==> config.mk <==
export PLATFORM = ihp-sg13g2
export DESIGN_NAME = id_ctrl_stage
export DESIGN_NICKNAME = d
export VERILOG_FILES = /design/src/rtl/id_ctrl_pkg.sv /design/src/rtl/id_ctrl_stage_decode.sv /design/src/rtl/id_ctrl_stage.sv
export SDC_FILE = /design/constraint.sdc
export NUM_CORES = 1
export LEC_CHECK = 0
export BUFFER_PORTS_ARGS = -buffer_cell sg13g2_buf_2
export CORE_MARGIN = 22
export CORE_UTILIZATION = 45
export CTS_BUF_LIST = sg13g2_buf_16
export DETAILED_ROUTE_END_ITERATION = 6
export HOLD_SLACK_MARGIN = 0.06
export PLACE_DENSITY = 0.77
export SYNTH_ARGS = -nofsm -noshare
export SYNTH_HDL_FRONTEND = slang
export SYNTH_SLANG_ARGS = --single-unit
export TNS_END_PERCENT = 1
==> constraint.sdc <==
create_clock -name clk -period 1.1 [get_ports clk]
set_input_delay 0.22 -clock clk [delete_from_list [all_inputs] [get_ports clk]]
set_output_delay 0.22 -clock clk [all_outputs]
set_load 0.01 [all_outputs]
==> src/rtl/id_ctrl_pkg.sv <==
// Shared definitions for the ID-stage control decoder: opcode/funct codes,
// control-bundle bit layout and stage FSM states.
package id_ctrl_pkg;

  localparam logic [5:0] OP_RTYPE  = 6'h00;
  localparam logic [5:0] OP_REGIMM = 6'h01;
  localparam logic [5:0] OP_J      = 6'h02;
  localparam logic [5:0] OP_JAL    = 6'h03;
  localparam logic [5:0] OP_BEQ    = 6'h04;
  localparam logic [5:0] OP_BNE    = 6'h05;
  localparam logic [5:0] OP_BLEZ   = 6'h06;
  localparam logic [5:0] OP_BGTZ   = 6'h07;
  localparam logic [5:0] OP_ADDI   = 6'h08;
  localparam logic [5:0] OP_ADDIU  = 6'h09;
  localparam logic [5:0] OP_SLTI   = 6'h0a;
  localparam logic [5:0] OP_SLTIU  = 6'h0b;
  localparam logic [5:0] OP_ANDI   = 6'h0c;
  localparam logic [5:0] OP_LUI    = 6'h0f;
  localparam logic [5:0] OP_LB     = 6'h20;
  localparam logic [5:0] OP_LW     = 6'h23;
  localparam logic [5:0] OP_SW     = 6'h2b;
  localparam logic [5:0] OP_EXW    = 6'h3f;

  localparam logic [5:0] FN_SLL    = 6'h00;
  localparam logic [5:0] FN_SRL    = 6'h02;
  localparam logic [5:0] FN_SRA    = 6'h03;
  localparam logic [5:0] FN_JR     = 6'h08;
  localparam logic [5:0] FN_JALR   = 6'h09;
  localparam logic [5:0] FN_ALU_LO = 6'h20;
  localparam logic [5:0] FN_ALU_HI = 6'h2b;

  // Control bundle layout, LSB first; bit 18 is reserved and always zero.
  localparam int CTRL_W          = 19;
  localparam int CTRL_LU_OP      = 0;
  localparam int CTRL_EXT_OP     = 1;
  localparam int CTRL_ALU_SRC1   = 2;
  localparam int CTRL_ALU_SRC2   = 3;
  localparam int CTRL_MEM_TO_REG = 4;
  localparam int CTRL_EX_ANO     = 6;
  localparam int CTRL_EX_WRITE   = 8;
  localparam int CTRL_MEM_WRITE  = 9;
  localparam int CTRL_BYTE_READ  = 10;
  localparam int CTRL_MEM_READ   = 11;
  localparam int CTRL_REG_DST    = 12;
  localparam int CTRL_REG_WRITE  = 14;
  localparam int CTRL_BRANCH     = 15;
  localparam int CTRL_PC_SRC     = 16;
  localparam int CTRL_RSVD       = 18;

  typedef enum logic [1:0] {
    ST_RUN = 2'd0,
    ST_LU  = 2'd1,
    ST_EXW = 2'd2
  } state_t;

  function automatic logic is_supported(input logic [5:0] op, input logic [5:0] fn);
    logic ok;
    ok = 1'b0;
    case (op)
      OP_RTYPE: ok = (fn inside {FN_SLL, FN_SRL, FN_SRA, FN_JR, FN_JALR}) ||
                     ((fn >= FN_ALU_LO) && (fn <= FN_ALU_HI));
      OP_REGIMM, OP_J, OP_JAL, OP_BEQ, OP_BNE, OP_BLEZ, OP_BGTZ,
      OP_ADDI, OP_ADDIU, OP_SLTI, OP_SLTIU, OP_ANDI, OP_LUI,
      OP_LB, OP_LW, OP_SW, OP_EXW: ok = 1'b1;
      default: ok = 1'b0;
    endcase
    return ok;
  endfunction

endpackage

==> src/rtl/id_ctrl_stage_decode.sv <==
// Combinational opcode/funct to control-bundle table; usable outside the
// pipeline stage.
module ctrl_decode
  import id_ctrl_pkg::*;
(
  input  logic [5:0]        i_opcode,
  input  logic [5:0]        i_funct,
  output logic [CTRL_W-1:0] o_ctrl
);

  logic w_rtype;
  logic w_branch;
  logic w_jump;
  logic w_jr;
  logic w_jalr;
  logic w_link;
  logic w_load;
  logic w_imm;

  always_comb begin
    w_rtype  = (i_opcode == OP_RTYPE);
    w_branch = i_opcode inside {OP_REGIMM, OP_BEQ, OP_BNE, OP_BLEZ, OP_BGTZ};
    w_jump   = i_opcode inside {OP_J, OP_JAL};
    w_jr     = w_rtype && (i_funct == FN_JR);
    w_jalr   = w_rtype && (i_funct == FN_JALR);
    w_link   = (i_opcode == OP_JAL) || w_jalr;
    w_load   = i_opcode inside {OP_LW, OP_LB};
    // Ops whose second ALU operand is the immediate and whose destination is rt.
    w_imm    = i_opcode inside {OP_LW, OP_LB, OP_SW, OP_LUI, OP_ADDI, OP_ADDIU,
                                OP_SLTI, OP_SLTIU, OP_ANDI};

    o_ctrl = '0;
    o_ctrl[CTRL_PC_SRC +: 2]     = w_branch       ? 2'b01 :
                                   w_jump         ? 2'b10 :
                                   (w_jr | w_jalr) ? 2'b11 : 2'b00;
    o_ctrl[CTRL_BRANCH]          = w_branch;
    o_ctrl[CTRL_REG_WRITE]       = !(w_branch || (i_opcode == OP_J) || (i_opcode == OP_EXW) ||
                                     (i_opcode == OP_SW) || w_jr || w_jalr);
    o_ctrl[CTRL_REG_DST +: 2]    = w_link ? 2'b10 : (w_imm ? 2'b01 : 2'b00);
    o_ctrl[CTRL_MEM_READ]        = (i_opcode == OP_LW);
    o_ctrl[CTRL_BYTE_READ]       = (i_opcode == OP_LB);
    o_ctrl[CTRL_MEM_WRITE]       = (i_opcode == OP_SW);
    o_ctrl[CTRL_EX_WRITE]        = (i_opcode == OP_EXW);
    o_ctrl[CTRL_EX_ANO +: 2]     = i_funct[1:0];
    o_ctrl[CTRL_MEM_TO_REG +: 2] = w_load ? 2'b01 : (w_link ? 2'b10 : 2'b00);
    o_ctrl[CTRL_ALU_SRC2]        = w_imm;
    o_ctrl[CTRL_ALU_SRC1]        = w_rtype && (i_funct inside {FN_SLL, FN_SRL, FN_SRA});
    o_ctrl[CTRL_EXT_OP]          = (i_opcode == OP_ANDI);
    o_ctrl[CTRL_LU_OP]           = (i_opcode == OP_LUI);
    o_ctrl[CTRL_RSVD]            = 1'b0;
  end

endmodule

==> src/rtl/id_ctrl_stage.sv <==
// ID stage: decodes into the ID/EX control register, inserts load-use and
// external-write bubbles. CTRL_ILLEGAL_TRAP_EN adds the illegal_op trap.
module id_ctrl_stage
  import id_ctrl_pkg::*;
#(
  parameter int RA_W       = 5,
  parameter int LU_BUBBLES = 1,
  parameter int EXW_CYCLES = 3
) (
  input  logic              clk,
  input  logic              reset,
  input  logic              in_valid,
  input  logic [5:0]        opcode,
  input  logic [5:0]        funct,
  input  logic [RA_W-1:0]   rs,
  input  logic [RA_W-1:0]   rt,
  input  logic              ex_load,
  input  logic [RA_W-1:0]   ex_rt,
  input  logic              flush,
  output logic              stall_if,
  output logic              out_valid,
  output logic [CTRL_W-1:0] out_ctrl
`ifdef CTRL_ILLEGAL_TRAP_EN
  ,
  output logic              illegal_op
`endif
);

  localparam logic [3:0] LU_INIT  = 4'(LU_BUBBLES - 1);
  localparam logic [3:0] EXW_INIT = 4'((EXW_CYCLES > 0) ? EXW_CYCLES - 1 : 0);

  state_t            r_state;
  state_t            w_next_state;
  logic [3:0]        r_cnt;
  logic [3:0]        w_next_cnt;
  logic              r_valid;
  logic [CTRL_W-1:0] r_ctrl;
  logic [CTRL_W-1:0] w_dec_ctrl;
  logic              w_hz;
  logic              w_stall;
  logic              w_load_valid;
  logic [CTRL_W-1:0] w_load_ctrl;
`ifdef CTRL_ILLEGAL_TRAP_EN
  logic              r_illegal;
  logic              w_illegal;
`endif

  ctrl_decode u_decode (
    .i_opcode (opcode),
    .i_funct  (funct),
    .o_ctrl   (w_dec_ctrl)
  );

  assign w_hz = in_valid && ex_load && (ex_rt != '0) && ((ex_rt == rs) || (ex_rt == rt));

  // Anything not explicitly loaded below becomes a bubble (all-zero bundle).
  always_comb begin
    w_next_state = r_state;
    w_next_cnt   = r_cnt;
    w_stall      = 1'b0;
    w_load_valid = 1'b0;
    w_load_ctrl  = '0;
`ifdef CTRL_ILLEGAL_TRAP_EN
    w_illegal    = 1'b0;
`endif
    if (flush) begin
      w_next_state = ST_RUN;
      w_next_cnt   = '0;
    end else begin
      case (r_state)
        ST_RUN: begin
          if (w_hz) begin
            w_stall = 1'b1;
            if (LU_BUBBLES > 1) begin
              w_next_state = ST_LU;
              w_next_cnt   = LU_INIT;
            end
          end else if (in_valid) begin
`ifdef CTRL_ILLEGAL_TRAP_EN
            if (!is_supported(opcode, funct)) begin
              w_illegal = 1'b1;
            end else
`endif
            begin
              w_load_valid = 1'b1;
              w_load_ctrl  = w_dec_ctrl;
              if (w_dec_ctrl[CTRL_EX_WRITE] && (EXW_CYCLES > 0)) begin
                w_next_state = ST_EXW;
                w_next_cnt   = EXW_INIT;
              end
            end
          end
        end
        // The hazard cycle in RUN is the first bubble, so LU covers the rest.
        ST_LU: begin
          w_stall    = 1'b1;
          w_next_cnt = r_cnt - 4'd1;
          if (r_cnt <= 4'd1) begin
            w_next_state = ST_RUN;
            w_next_cnt   = '0;
          end
        end
        // The issuing cycle does not stall, so EXW holds for the full count.
        ST_EXW: begin
          w_stall = 1'b1;
          if (r_cnt == '0) begin
            w_next_state = ST_RUN;
          end else begin
            w_next_cnt = r_cnt - 4'd1;
          end
        end
        default: begin
          w_next_state = ST_RUN;
          w_next_cnt   = '0;
        end
      endcase
    end
  end

  always_ff @(posedge clk) begin
    if (reset) begin
      r_state <= ST_RUN;
      r_cnt   <= '0;
      r_valid <= 1'b0;
      r_ctrl  <= '0;
`ifdef CTRL_ILLEGAL_TRAP_EN
      r_illegal <= 1'b0;
`endif
    end else begin
      r_state <= w_next_state;
      r_cnt   <= w_next_cnt;
      r_valid <= w_load_valid;
      r_ctrl  <= w_load_ctrl;
`ifdef CTRL_ILLEGAL_TRAP_EN
      r_illegal <= w_illegal;
`endif
    end
  end

  assign stall_if  = w_stall && !reset;
  assign out_valid = r_valid;
  assign out_ctrl  = r_ctrl;
`ifdef CTRL_ILLEGAL_TRAP_EN
  assign illegal_op = r_illegal;
`endif

endmodule

# After elaboration in Yosys (flattened, before gate mapping)

Index checks and enable logic that the tools add are counted.

Muxes and demuxes: 23
Add/sub/neg operators: 1
Equality and inequality tests: 31
Reduce and logical (&&, ||, !) cells: 35
Bitwise logic cells: 3
Magnitude comparators: 1

Operator list:

| operator                                            | number |
|---|---|
| == test 6 x 4 -> 1 bit, second input constant       | 8 |
| == test 6 x 2 -> 1 bit, second input constant       | 4 |
| == test 6 x 3 -> 1 bit, second input constant       | 4 |
| == test 6 bit, second input constant                | 4 |
| two-way mux 4 bit                                   | 5 |
| two-way mux 2 bit                                   | 9 |
| OR reduction 6 bit                                  | 3 |
| logical NOT 6 bit                                   | 2 |
| != test 2 bit, second input constant                | 6 |
| case mux 4 bit (3 select lines)                     | 1 |
| == test 5 bit                                       | 2 |
| nonzero test 5 bit                                  | 2 |
| nonzero test 9 bit                                  | 1 |
| logical AND 1 bit                                   | 7 |
| logical OR 1 bit                                    | 7 |
| == test 6 x 1 -> 1 bit, second input constant       | 1 |
| two-way mux 1 bit                                   | 6 |
| case mux 2 bit (3 select lines)                     | 1 |
| AND reduction 5 bit                                 | 1 |
| OR reduction 5 bit                                  | 1 |
| <= comparator 4 x 1 -> 1 bit, second input constant | 1 |
| logical NOT 4 bit                                   | 1 |
| AND reduction 4 bit                                 | 1 |
| nonzero test 2 bit                                  | 2 |
| other kinds (11)                                    | 14 |

Output and inout bits: 21
Input bits: 32
Register bits after elaboration: 26

# Depth between registers and ports, before layout

Gate-level depths: netlist of run 1.

Word-level depth: 8
Mapped depth: 6
Gate-level depth less buffers: 5

# Modules after synthesis

From an unflattened synthesis of run 1, not the netlist that was laid out.

Cell total of the unflattened synthesis: 186
Area total of the unflattened synthesis: 2652.5 um^2

Modules (own cells, without submodules):

| module        | cells an instance | area each (um^2) | sequential area each (um^2) | instances |
|---|---|---|---|---|
| id_ctrl_stage | 125               | 2115.5           | 1224.7                      | 1 |
| ctrl_decode   | 61                | 537.0            | 0.0                         | 1 |

# Worst setup path before layout of run 1

OpenSTA, ideal clock, no wires.

Path type: in2reg
Start point: input port ex_rt[3]
End point: register r_ctrl[13] (netlist: out_ctrl[13])
Path slack: 0.009 ns
Path buffers: 1
Arrival time: 0.971 ns
Cell stages on the path: 6
Cells stage by stage: xor2_1 nor3_1 a22oi_1 o21ai_1 buf_8 nor3_1

Cells in the longest elaborated chain, start to end: 4
Elaborated cells between the ends (all ways): 7
Those cells by class: eq/ne: 2; reduce/logical: 5

RTL lines:

| element                                               | line                 | source |
|---|---|---|
| from (decl)                                           | id_ctrl_stage.sv:18  | `input logic [RA_W-1:0] ex_rt,` |
| == test 5 bit or nonzero test 5 bit (tied branches)   | id_ctrl_stage.sv:54  | `assign w_hz = in_valid && ex_load && (ex_rt != '0) && ((ex_rt == rs) \|\| (ex_rt == rt));` |
| logical OR 1 bit or logical AND 1 bit (tied branches) | id_ctrl_stage.sv:54  |  |
| logical AND 1 bit *                                   | id_ctrl_stage.sv:54  |  |
| OR reduction 5 bit (no source line) *                 | n/a                  |  |
| to (signal assigned)                                  | id_ctrl_stage.sv:133 | `r_ctrl <= w_load_ctrl;` |
| to (decl)                                             | id_ctrl_stage.sv:37  | `logic [CTRL_W-1:0] r_ctrl;` |

Mark *: on every way between the ends. The rest lies on a longest branch, timed or not.
A chain may end at the register's enable or synchronous reset.

# Worst setup path in the final report of run 1

Start point: input port rs[2]
End point: output port stall_if

Cells in the longest elaborated chain, start to end: 7

RTL lines:

| element                         | line                 | source |
|---|---|---|
| from (decl)                     | id_ctrl_stage.sv:15  | `input logic [RA_W-1:0] rs,` |
| == test 5 bit                   | id_ctrl_stage.sv:54  |  |
| logical OR 1 bit                | id_ctrl_stage.sv:54  |  |
| logical AND 1 bit               | id_ctrl_stage.sv:54  |  |
| two-way mux 1 bit               | id_ctrl_stage.sv:72  | `if (w_hz) begin` |
| case mux 1 bit (2 select lines) | id_ctrl_stage.sv:70  | `case (r_state)` |
| two-way mux 1 bit               | id_ctrl_stage.sv:66  | `if (flush) begin` |
| logical AND 1 bit               | id_ctrl_stage.sv:140 | `assign stall_if = w_stall && !reset;` |
| to (decl)                       | id_ctrl_stage.sv:20  | `output logic stall_if,` |

No other way between the ends.

==> flow_metrics.tcl, run 1 <==
set metrics [dict create \
    layout_min_cycle_time_ps 1200 \
    whs_path_depth 3 \
    antenna_found_initial 0 \
    end_kind "output port" \
    fmax_ghz 0.832 \
    clk_pin_slew_worst_paths_ps 20 \
    io_pins 53 \
    overflow 0 \
    root_buffer "buf_16" \
    synth.most_common_cell "dfrbpq_1" \
    use_metal2 0.143 \
    total_leakage_power_nw 112 \
    wire_per_inst_um 23.0 \
    drv_cap 0 \
    power.total_mw 2.29 \
    cp_max_fo 2 \
    synth_top_area_cell "dfrbpq_1" \
    core.rowCount 18 \
    netlist_area_mm2 0.00233 \
    grt_pass1_vias 1327 \
    r2r_cells 8 \
    p_seq_frac 0.522 \
    fin_ws_ps -101 \
    ys_warn_count 1 \
    cts_tree "done" \
    via_per_inst 5.32 \
    dp_hpwl_um 4410 \
    hold_path.class "primary input to register" \
    clkPwrFrac 0.399 \
    clkLatencyLatePin_ps 130 \
    busiest_layer "Metal2" \
    place_congestion 0.607 \
    synthCells 144 \
    drv_fanout 0 \
    rsz0062_at_grt "yes" \
    grtUsageTotal 0.0572 \
    synthTopCellsByCount "dfrbpq_1 (24), nor2_1 (22), nor3_1 (15)" \
    grt_use_metal4 0 \
    core_mm2 0.00487 \
    cp.arrival_ps 980 \
    gr-usage-metal3 0.0922 \
    crit_type "primary input to output port" \
    ir_worst_vdd_v 0.00468 \
    synth_area_leaders "dfrbpq_1 (50%), nor2_1 (6.9%), xor2_1 (6.9%), nor3_1 (5.8%), o21ai_1 (2.7%)" \
    rrSetupSlack_ps 70 \
    finalSetupViolCount 2 \
    grt_pass1_wl_um 8500 \
    whs_ps 266 \
    area_delta_synth_final_pct 47.5 \
    antenna_left 0 \
    start_util 0.479 \
    dr.pass1.iters 4 \
    cts.sinks 24 \
    holdBufCountCts 0 \
    drive_gt1_frac 0.269 \
    syn_area_per_cell_um2 16.2 \
    cts_inserted_buffers 5 \
    skew_ps 1.62 \
    p_sw_uw 341 \
    die_h_um 116 \
    synth_top_area_frac 0.505 \
    violations "setup timing" \
    fin_area_mm2 0.00344 \
    p_sw_frac 0.149 \
    wl_um 5460 \
    grt_max_degree 9 \
    portBuffers 51 \
    drv_slew 0 \
    antennaDiodeCount 0 \
    p_int_mw 1.95 \
    synth.yosys.seq_area_share 0.505 \
    h-tree-depth 2 \
    synth_seq_cells 24 \
    drc 0 \
    fin_crit_sh 1.09 \
    start_kind "primary input" \
    hold_viol_final 0 \
    num_tap_cells 0 \
    ys.flop_type "dfrbpq_1" \
    post-route-util 0.706 \
    drt_iter0_drc 83 \
    place_area_mm2 0.00301 \
    fillCellCount 243 \
    pwr-share-comb 0.079 \
    die_area_mm2 0.0134 \
    dpl.cell_count 228 \
    clockBufferDepth 2 \
    power.density_mw_per_mm2 665 \
    status "complete, but fails checks" \
    die_width_um 116 \
    nNetsFinal 272 \
    instances_no_fill 238 \
    max_slew_margin 0.923 \
    yosysUniqueCellTypes 29 \
    worst_pin_slew_ps 194 \
    crit_required_ps 880 \
    num_vias 1265 \
]
area by class of cell:
cell class	instances	area (µm²)	share of cell area
inverter	8	43.5	0.0127
tie	25	181	0.0528
clock buffer	5	227	0.0660
timing repair buffer	71	735	0.214
multi-input combinational	105	1070	0.313
sequential	24	1180	0.342
repair_timing:
item | CTS | global route
resized for setup | 8 | 5
setup buffers | 4 | 1
setup endpoints to repair | 1 | 20
pin swaps | 9 | 16
through the flow:
step           setup slack, ps  TNS [ps]
6_report                  -101      -127
5_1_grt                   -162      -771
4_1_cts                  -31.3     -41.3
3_5_place_dp              -125     -1940
3_3_place_gp             -70.0     -1050
2_1_floorplan             8.87         0
registers in the layout (all words and copies together), names as in the netlist:
register and cells:
r_state 1, out_ctrl 18, r_cnt 4, out_valid 1
critical path, cell delays in order:
cell,delay [ps]
buf_16,60
xor2_1,100
nor3_1,110
a22oi_1,120
o21ai_1,170
and2_1,130
buf_2,80
kinds of logic (layout without fill, tap and decap cells):
logic type,Yosys count,count (layout),synth area share
and+or+nand+nor,72,72,0.276
AOI/OAI and AO/OA,20,20,0.0872
xor gates and xnor gates,12,12,0.0748
other,2,25,0.00623
muxes,1,1,0.00779
DFF,24,24,0.505
buffers and inverters,13,84,0.0436
power groups by stage:
| stage | clock, mW | sequential [mW] | combinational (mW) |
|---|---|---|---|
| detailed placement | 0 | 1.20 | 0.151 |
| global placement | 0 | 1.20 | 0.145 |
| CTS | 0.925 | 1.19 | 0.169 |
| finish | 0.911 | 1.19 | 0.181 |
| floorplan | 0 | 1.20 | 0.0776 |
| global route | 0.951 | 1.19 | 0.198 |
worst paths after layout:
path	from	to
max	rs[2]	stall_if
max reg2reg	r_state[1]	out_ctrl[8]
min reg2reg	r_cnt[3]	r_cnt[3]
min	funct[0]	out_ctrl[6]
placed cells by master (no fill, tap or decap), types with 4 or more instances in the layout:
cell and n:
a21oi_1 6, buf_1 17, buf_16 7, buf_2 48, dfrbpq_1 24, inv_1 8
nand2_1 7, nand3_1 6, nor2_1 22, nor2b_1 4, nor3_1 13, o21ai_1 7
tiehi 24, xor2_1 11
routing by layer:
layer	up-vias	wire length [µm]
Metal5	-	0
Metal4	0	88
Metal3	22	2510
Metal2	563	2870
Metal1	680	-
(Power assumes the default switching activity.)
==> run 2: changes to the inputs <==
- ABC_AREA: default -> 1
- ABC_CLOCK_PERIOD_IN_PS: default -> 1100
==> flow_metrics.tcl, run 2 <==
set metrics [dict create \
    fmax_ghz 0.933 \
    cp.arrival_ps 850 \
    cts_setup_buffers 0 \
    reg2reg_from "r_cnt[0]" \
    drive_gt1_frac 0.302 \
    wire_per_inst_um 19.4 \
    antenna_found_initial 0 \
    max_slew_margin 0.908 \
    mostFrequentLayoutCells "buf_2 (49), dfrbpq_1 (24), tiehi (24), nor2_1 (20), nand2_1 (20)" \
    largest_register_ffs 18 \
    start_util 0.469 \
    holdBufCountCts 0 \
    synth_top_area_cell "dfrbpq_1" \
    grtUsageTotal 0.0493 \
    num_tap_cells 0 \
    area_delta_synth_final_pct 50.4 \
    layout_min_cycle_time_ps 1070 \
    antenna_left 0 \
    rrSetupSlack_ps 190 \
    ys.flop_type "dfrbpq_1" \
    core.rowCount 18 \
    wl_um 4700 \
    syn_area_per_cell_um2 15.2 \
    p_sw_uw 320 \
    worst_pin_slew_ps 230 \
    drt_iter0_drc 38 \
    power.density_mw_per_mm2 673 \
    die_area_mm2 0.0131 \
    pwr-share-comb 0.074 \
    r2r_cells 6 \
    synth_seq_cells 24 \
    layout_commonest_cell "buf_2" \
    synth.yosys.seq_area_share 0.526 \
    hold_path.class "primary input to register" \
    clk_pin_slew_worst_paths_ps 20 \
    grt_pass1_wl_um 6900 \
    fillCellCount 217 \
    overflow 0 \
    yosysUniqueCellTypes 24 \
    synth_top_area_frac 0.526 \
    p_seq_frac 0.527 \
    clkLatencyLatePin_ps 130 \
    timing.rr.end "r_cnt[2]" \
    skew_ps 0.917 \
    dr.pass1.iters 4 \
    post-route-util 0.705 \
    cts.sinks 24 \
    crit_required_ps 880 \
    ir_worst_vdd_v 0.00783 \
    place_congestion 0.518 \
    antennaDiodeCount 0 \
    num_vias 1147 \
    crit_type "primary input to output port" \
    cp-endpoint "stall_if" \
    clockBufferDepth 2 \
    clkPwrFrac 0.398 \
    cts_tree "done" \
    die_h_um 114 \
    ys_warn_count 1 \
    whs_path_depth 2 \
    cp-startpoint "ex_rt[2]" \
    end_kind "output port" \
    finalSetupViolCount 0 \
    grt_pass1_vias 1157 \
    rsz0062_at_grt "yes" \
    portBuffers 51 \
    drv_fanout 0 \
    p_int_mw 1.94 \
    start_kind "primary input" \
    die_width_um 114 \
    dp_hpwl_um 3750 \
    via_per_inst 4.74 \
    cts_inserted_buffers 5 \
    status "finished, final reports clean" \
    fin_crit_sh 0.975 \
    whs_ps 264 \
    h-tree-depth 2 \
    synthTopCellsByCount "dfrbpq_1 (24), nor2_1 (24), nand2_1 (23)" \
    drv_cap 0 \
    p_sw_frac 0.141 \
    grt_max_degree 9 \
    power.total_mw 2.26 \
    hold_viol_final 0 \
    netlist_area_mm2 0.00224 \
    total_leakage_power_nw 116 \
    core_mm2 0.00477 \
    nNetsFinal 276 \
    drv_slew 0 \
    synthCells 147 \
    root_buffer "buf_16" \
    io_pins 53 \
    synth_area_leaders "dfrbpq_1 (53%), nor2_1 (7.8%), nand2_1 (7.5%), xnor2_1 (5.2%), inv_1 (4.4%)" \
    drc 0 \
    cp_max_fo 3 \
]
## run 2: how the worst min path moves through the flow
stage / start / end / slack (ps)
after floorplan: r_cnt[3] / r_cnt[3] / 270
after global placement: r_cnt[3] / r_cnt[3] / 280
after detailed placement: r_cnt[3] / r_cnt[3] / 280
after CTS: funct[0] / out_ctrl[6] / 260
after global routing: funct[1] / out_ctrl[7] / 270
final: funct[0] / out_ctrl[6] / 260
## run 2: critical path, stage by stage
cell     delay (ps)
buf_2            80
xnor2_1         110
nand2_1          80
nor2_2           60
nand2_2          50
nand2_2          40
a21oi_2          70
nor2_2           60
buf_2            90
## run 2: power by group through the flow
| stage | clock (mW) | sequential, mW | combinational (mW) |
|---|---|---|---|
| 6_report | 0.902 | 1.19 | 0.168 |
| 5_1_grt | 0.939 | 1.19 | 0.185 |
| 4_1_cts | 0.914 | 1.19 | 0.149 |
| 3_5_place_dp | 0 | 1.20 | 0.147 |
| 3_3_place_gp | 0 | 1.20 | 0.145 |
| 2_1_floorplan | 0 | 1.20 | 0.0661 |
## run 2: cell type report
| type | count | area [µm²] | share of cell area |
|---|---|---|---|
| clock buffer | 5 | 227 | 0.0675 |
| multi-input combinational | 99 | 934 | 0.278 |
| tie | 25 | 181 | 0.0540 |
| timing repair buffer | 70 | 738 | 0.220 |
| sequential | 24 | 1180 | 0.350 |
| inverter | 19 | 105 | 0.0313 |
## run 2: per-stage QoR
step | instances | setup WS, ps | cell area (µm²) | setup TNS [ps]
floorplan | 170 | 124 | 2400 | 0
global placement | 238 | -71.0 | 3030 | -1010
detailed placement | 238 | -79.7 | 3030 | -1130
CTS | 242 | 35.4 | 3260 | 0
global route | 242 | -33.0 | 3360 | -172
finish | 242 | 27.8 | 3360 | 0
## run 2: timing repair
item | CTS | global route
gates resized for setup | 3 | 11
setup endpoints to repair | 1 | 8
pin swaps | 5 | 13
## run 2: kinds of logic after synthesis
| family | Yosys count | share of synthesized area |
|---|---|---|
| XOR/XNOR | 11 | 0.0714 |
| buffers and inverters | 22 | 0.0633 |
| AND/OR/NAND/NOR | 75 | 0.277 |
| AO/OA/AOI/OAI | 13 | 0.0560 |
| flip-flops | 24 | 0.526 |
| other | 2 | 0.00649 |
## run 2: layer usage
metal / wire length (µm) / track usage / share of wire
Metal5: 0 / 0 / 0
Metal4: 120 / 0 / 0.026
Metal3: 1740 / 0.0687 / 0.37
Metal2: 2840 / 0.138 / 0.60
==> run 3: changes to the inputs <==
- CORE_ASPECT_RATIO: default -> 0.8
- MAX_ROUTING_LAYER: default -> Metal4
==> flow_metrics.tcl, run 3 (same netlist as run 2, synthesis figures left out) <==
set metrics [dict create \
    skew_ps 1.73 \
    drive_gt1_frac 0.326 \
    cp_max_fo 3 \
    instances_no_fill 242 \
    die_width_um 123 \
    antenna_found_initial 0 \
    mostFrequentLayoutCells "buf_2 (52), dfrbpq_1 (24), tiehi (24), nand2_1 (20)" \
    critPathBufInv 2 \
    grt_pass1_vias 1214 \
    hold_path.class "primary input to register" \
    grtUsageTotal 0.0735 \
    total_leakage_power_nw 113 \
    h-tree-depth 2 \
    cp_top_family "simple AND/OR/NAND/NOR gates" \
    clkLatencyLatePin_ps 130 \
    grt_pass1_wl_um 7350 \
    worst_pin_slew_ps 196 \
    nNetsFinal 276 \
    clk_pin_slew_worst_paths_ps 20 \
    fmax_ghz 0.940 \
    grt_max_degree 9 \
    end_kind "output port" \
    drc 0 \
    num_tap_cells 0 \
    wl_um 4750 \
    cp.arrival_ps 840 \
    crit_required_ps 880 \
    fin_tns_setup_ps 0 \
    cts_setup_buffers 0 \
    rsz0062_at_grt "yes" \
    core_mm2 0.00476 \
    area_delta_synth_final_pct 46.4 \
    finalSetupViolCount 0 \
    root_buffer "buf_16" \
    core.rowCount 16 \
    cts_tree "done" \
    cp_cell_sequence "buf_2, xnor2_1, nand2_1, nor2_2, nand2_2, nand2_2, a21oi_2, nor2_2, buf_2" \
    dp_hpwl_um 4040 \
    layout_min_cycle_time_ps 1060 \
    dr.pass1.iters 4 \
    start_kind "primary input" \
    die_h_um 107 \
    place_area_mm2 0.00298 \
    largest_register_ffs 18 \
    crit_type "primary input to output port" \
    fillCellCount 243 \
    power.density_mw_per_mm2 689 \
    fin_area_mm2 0.00327 \
    num_vias 1140 \
    post-route-util 0.688 \
    die_area_mm2 0.0131 \
    place_congestion 0.722 \
    cp_slowest_cell "xnor2_1" \
    max_slew_margin 0.922 \
    ir_worst_vdd_v 0.00353 \
    fin_crit_sh 0.967 \
    antenna_left 0 \
    slowest_delay_ps 90 \
    portBuffers 51 \
    io_pins 53 \
    overflow 0 \
    cts_inserted_buffers 5 \
    whs_ps 259 \
    drv_fanout 0 \
    cts.sinks 24 \
    via_per_inst 4.71 \
    post-place-ws_ps -78.9 \
    drv_cap 0 \
    start_util 0.470 \
    fin_ws_ps 36.5 \
    wire_per_inst_um 19.6 \
    layout_commonest_cell "buf_2" \
    power.total_mw 2.26 \
    status "finished, final reports clean" \
    drt_iter0_drc 52 \
    dpl.cell_count 238 \
    clockBufferDepth 2 \
    hold_viol_final 0 \
    drv_slew 0 \
    antennaDiodeCount 0 \
]
[run 3: per-layer routing]
metal	wire, µm	up-vias	track usage
Metal2	2420	481	0.128
Metal3	2270	12	0.0869
Metal1	-	647	-
Metal4	60	0	0
Metal5	0	-	-
[run 3: final timing paths]
kind,startpoint,to,slack [ps],depth (start not counted)
min reg2reg,r_cnt[3],r_cnt[3],290,1
max reg2reg,r_cnt[0],r_cnt[0],160,6
max,ex_rt[0],stall_if,40,9
min,funct[0],out_ctrl[6],260,2
[run 3: area by class of cell]
type                            count  area [µm²]  area share
Inverter                           19         105      0.0322
Clock buffer                        5         227      0.0693
Tie cell                           25         181      0.0554
Timing Repair Buffer               70         617       0.188
Sequential cell                    24        1180       0.359
Multi-Input combinational cell     99         967       0.295
[run 3: where the power goes]
| group | switching, mW | total (mW) | internal, mW |
|---|---|---|---|
| registers | 0.00118 | 1.19 | 1.19 |
| clock network | 0.248 | 0.909 | 0.661 |
| logic | 0.0792 | 0.152 | 0.0728 |
[run 3: worst register-to-register path: stages, from the launching register on]
cell      delay [ps]
dfrbpq_1         190
nor2_1           110
nand2_1           90
o21ai_1          190
nand2_2          100
nand2_1           40
nor2b_1          100
[run 3: what timing repair did]
| item | in CTS | in global routing |
|---|---|---|
| gates resized for setup | 3 | 14 |
| pin swaps | 2 | 5 |
| endpoints found under the hold margin | 0 | 0 |
| setup endpoints to repair | 1 | 8 |
| hold buffers | 0 | 0 |
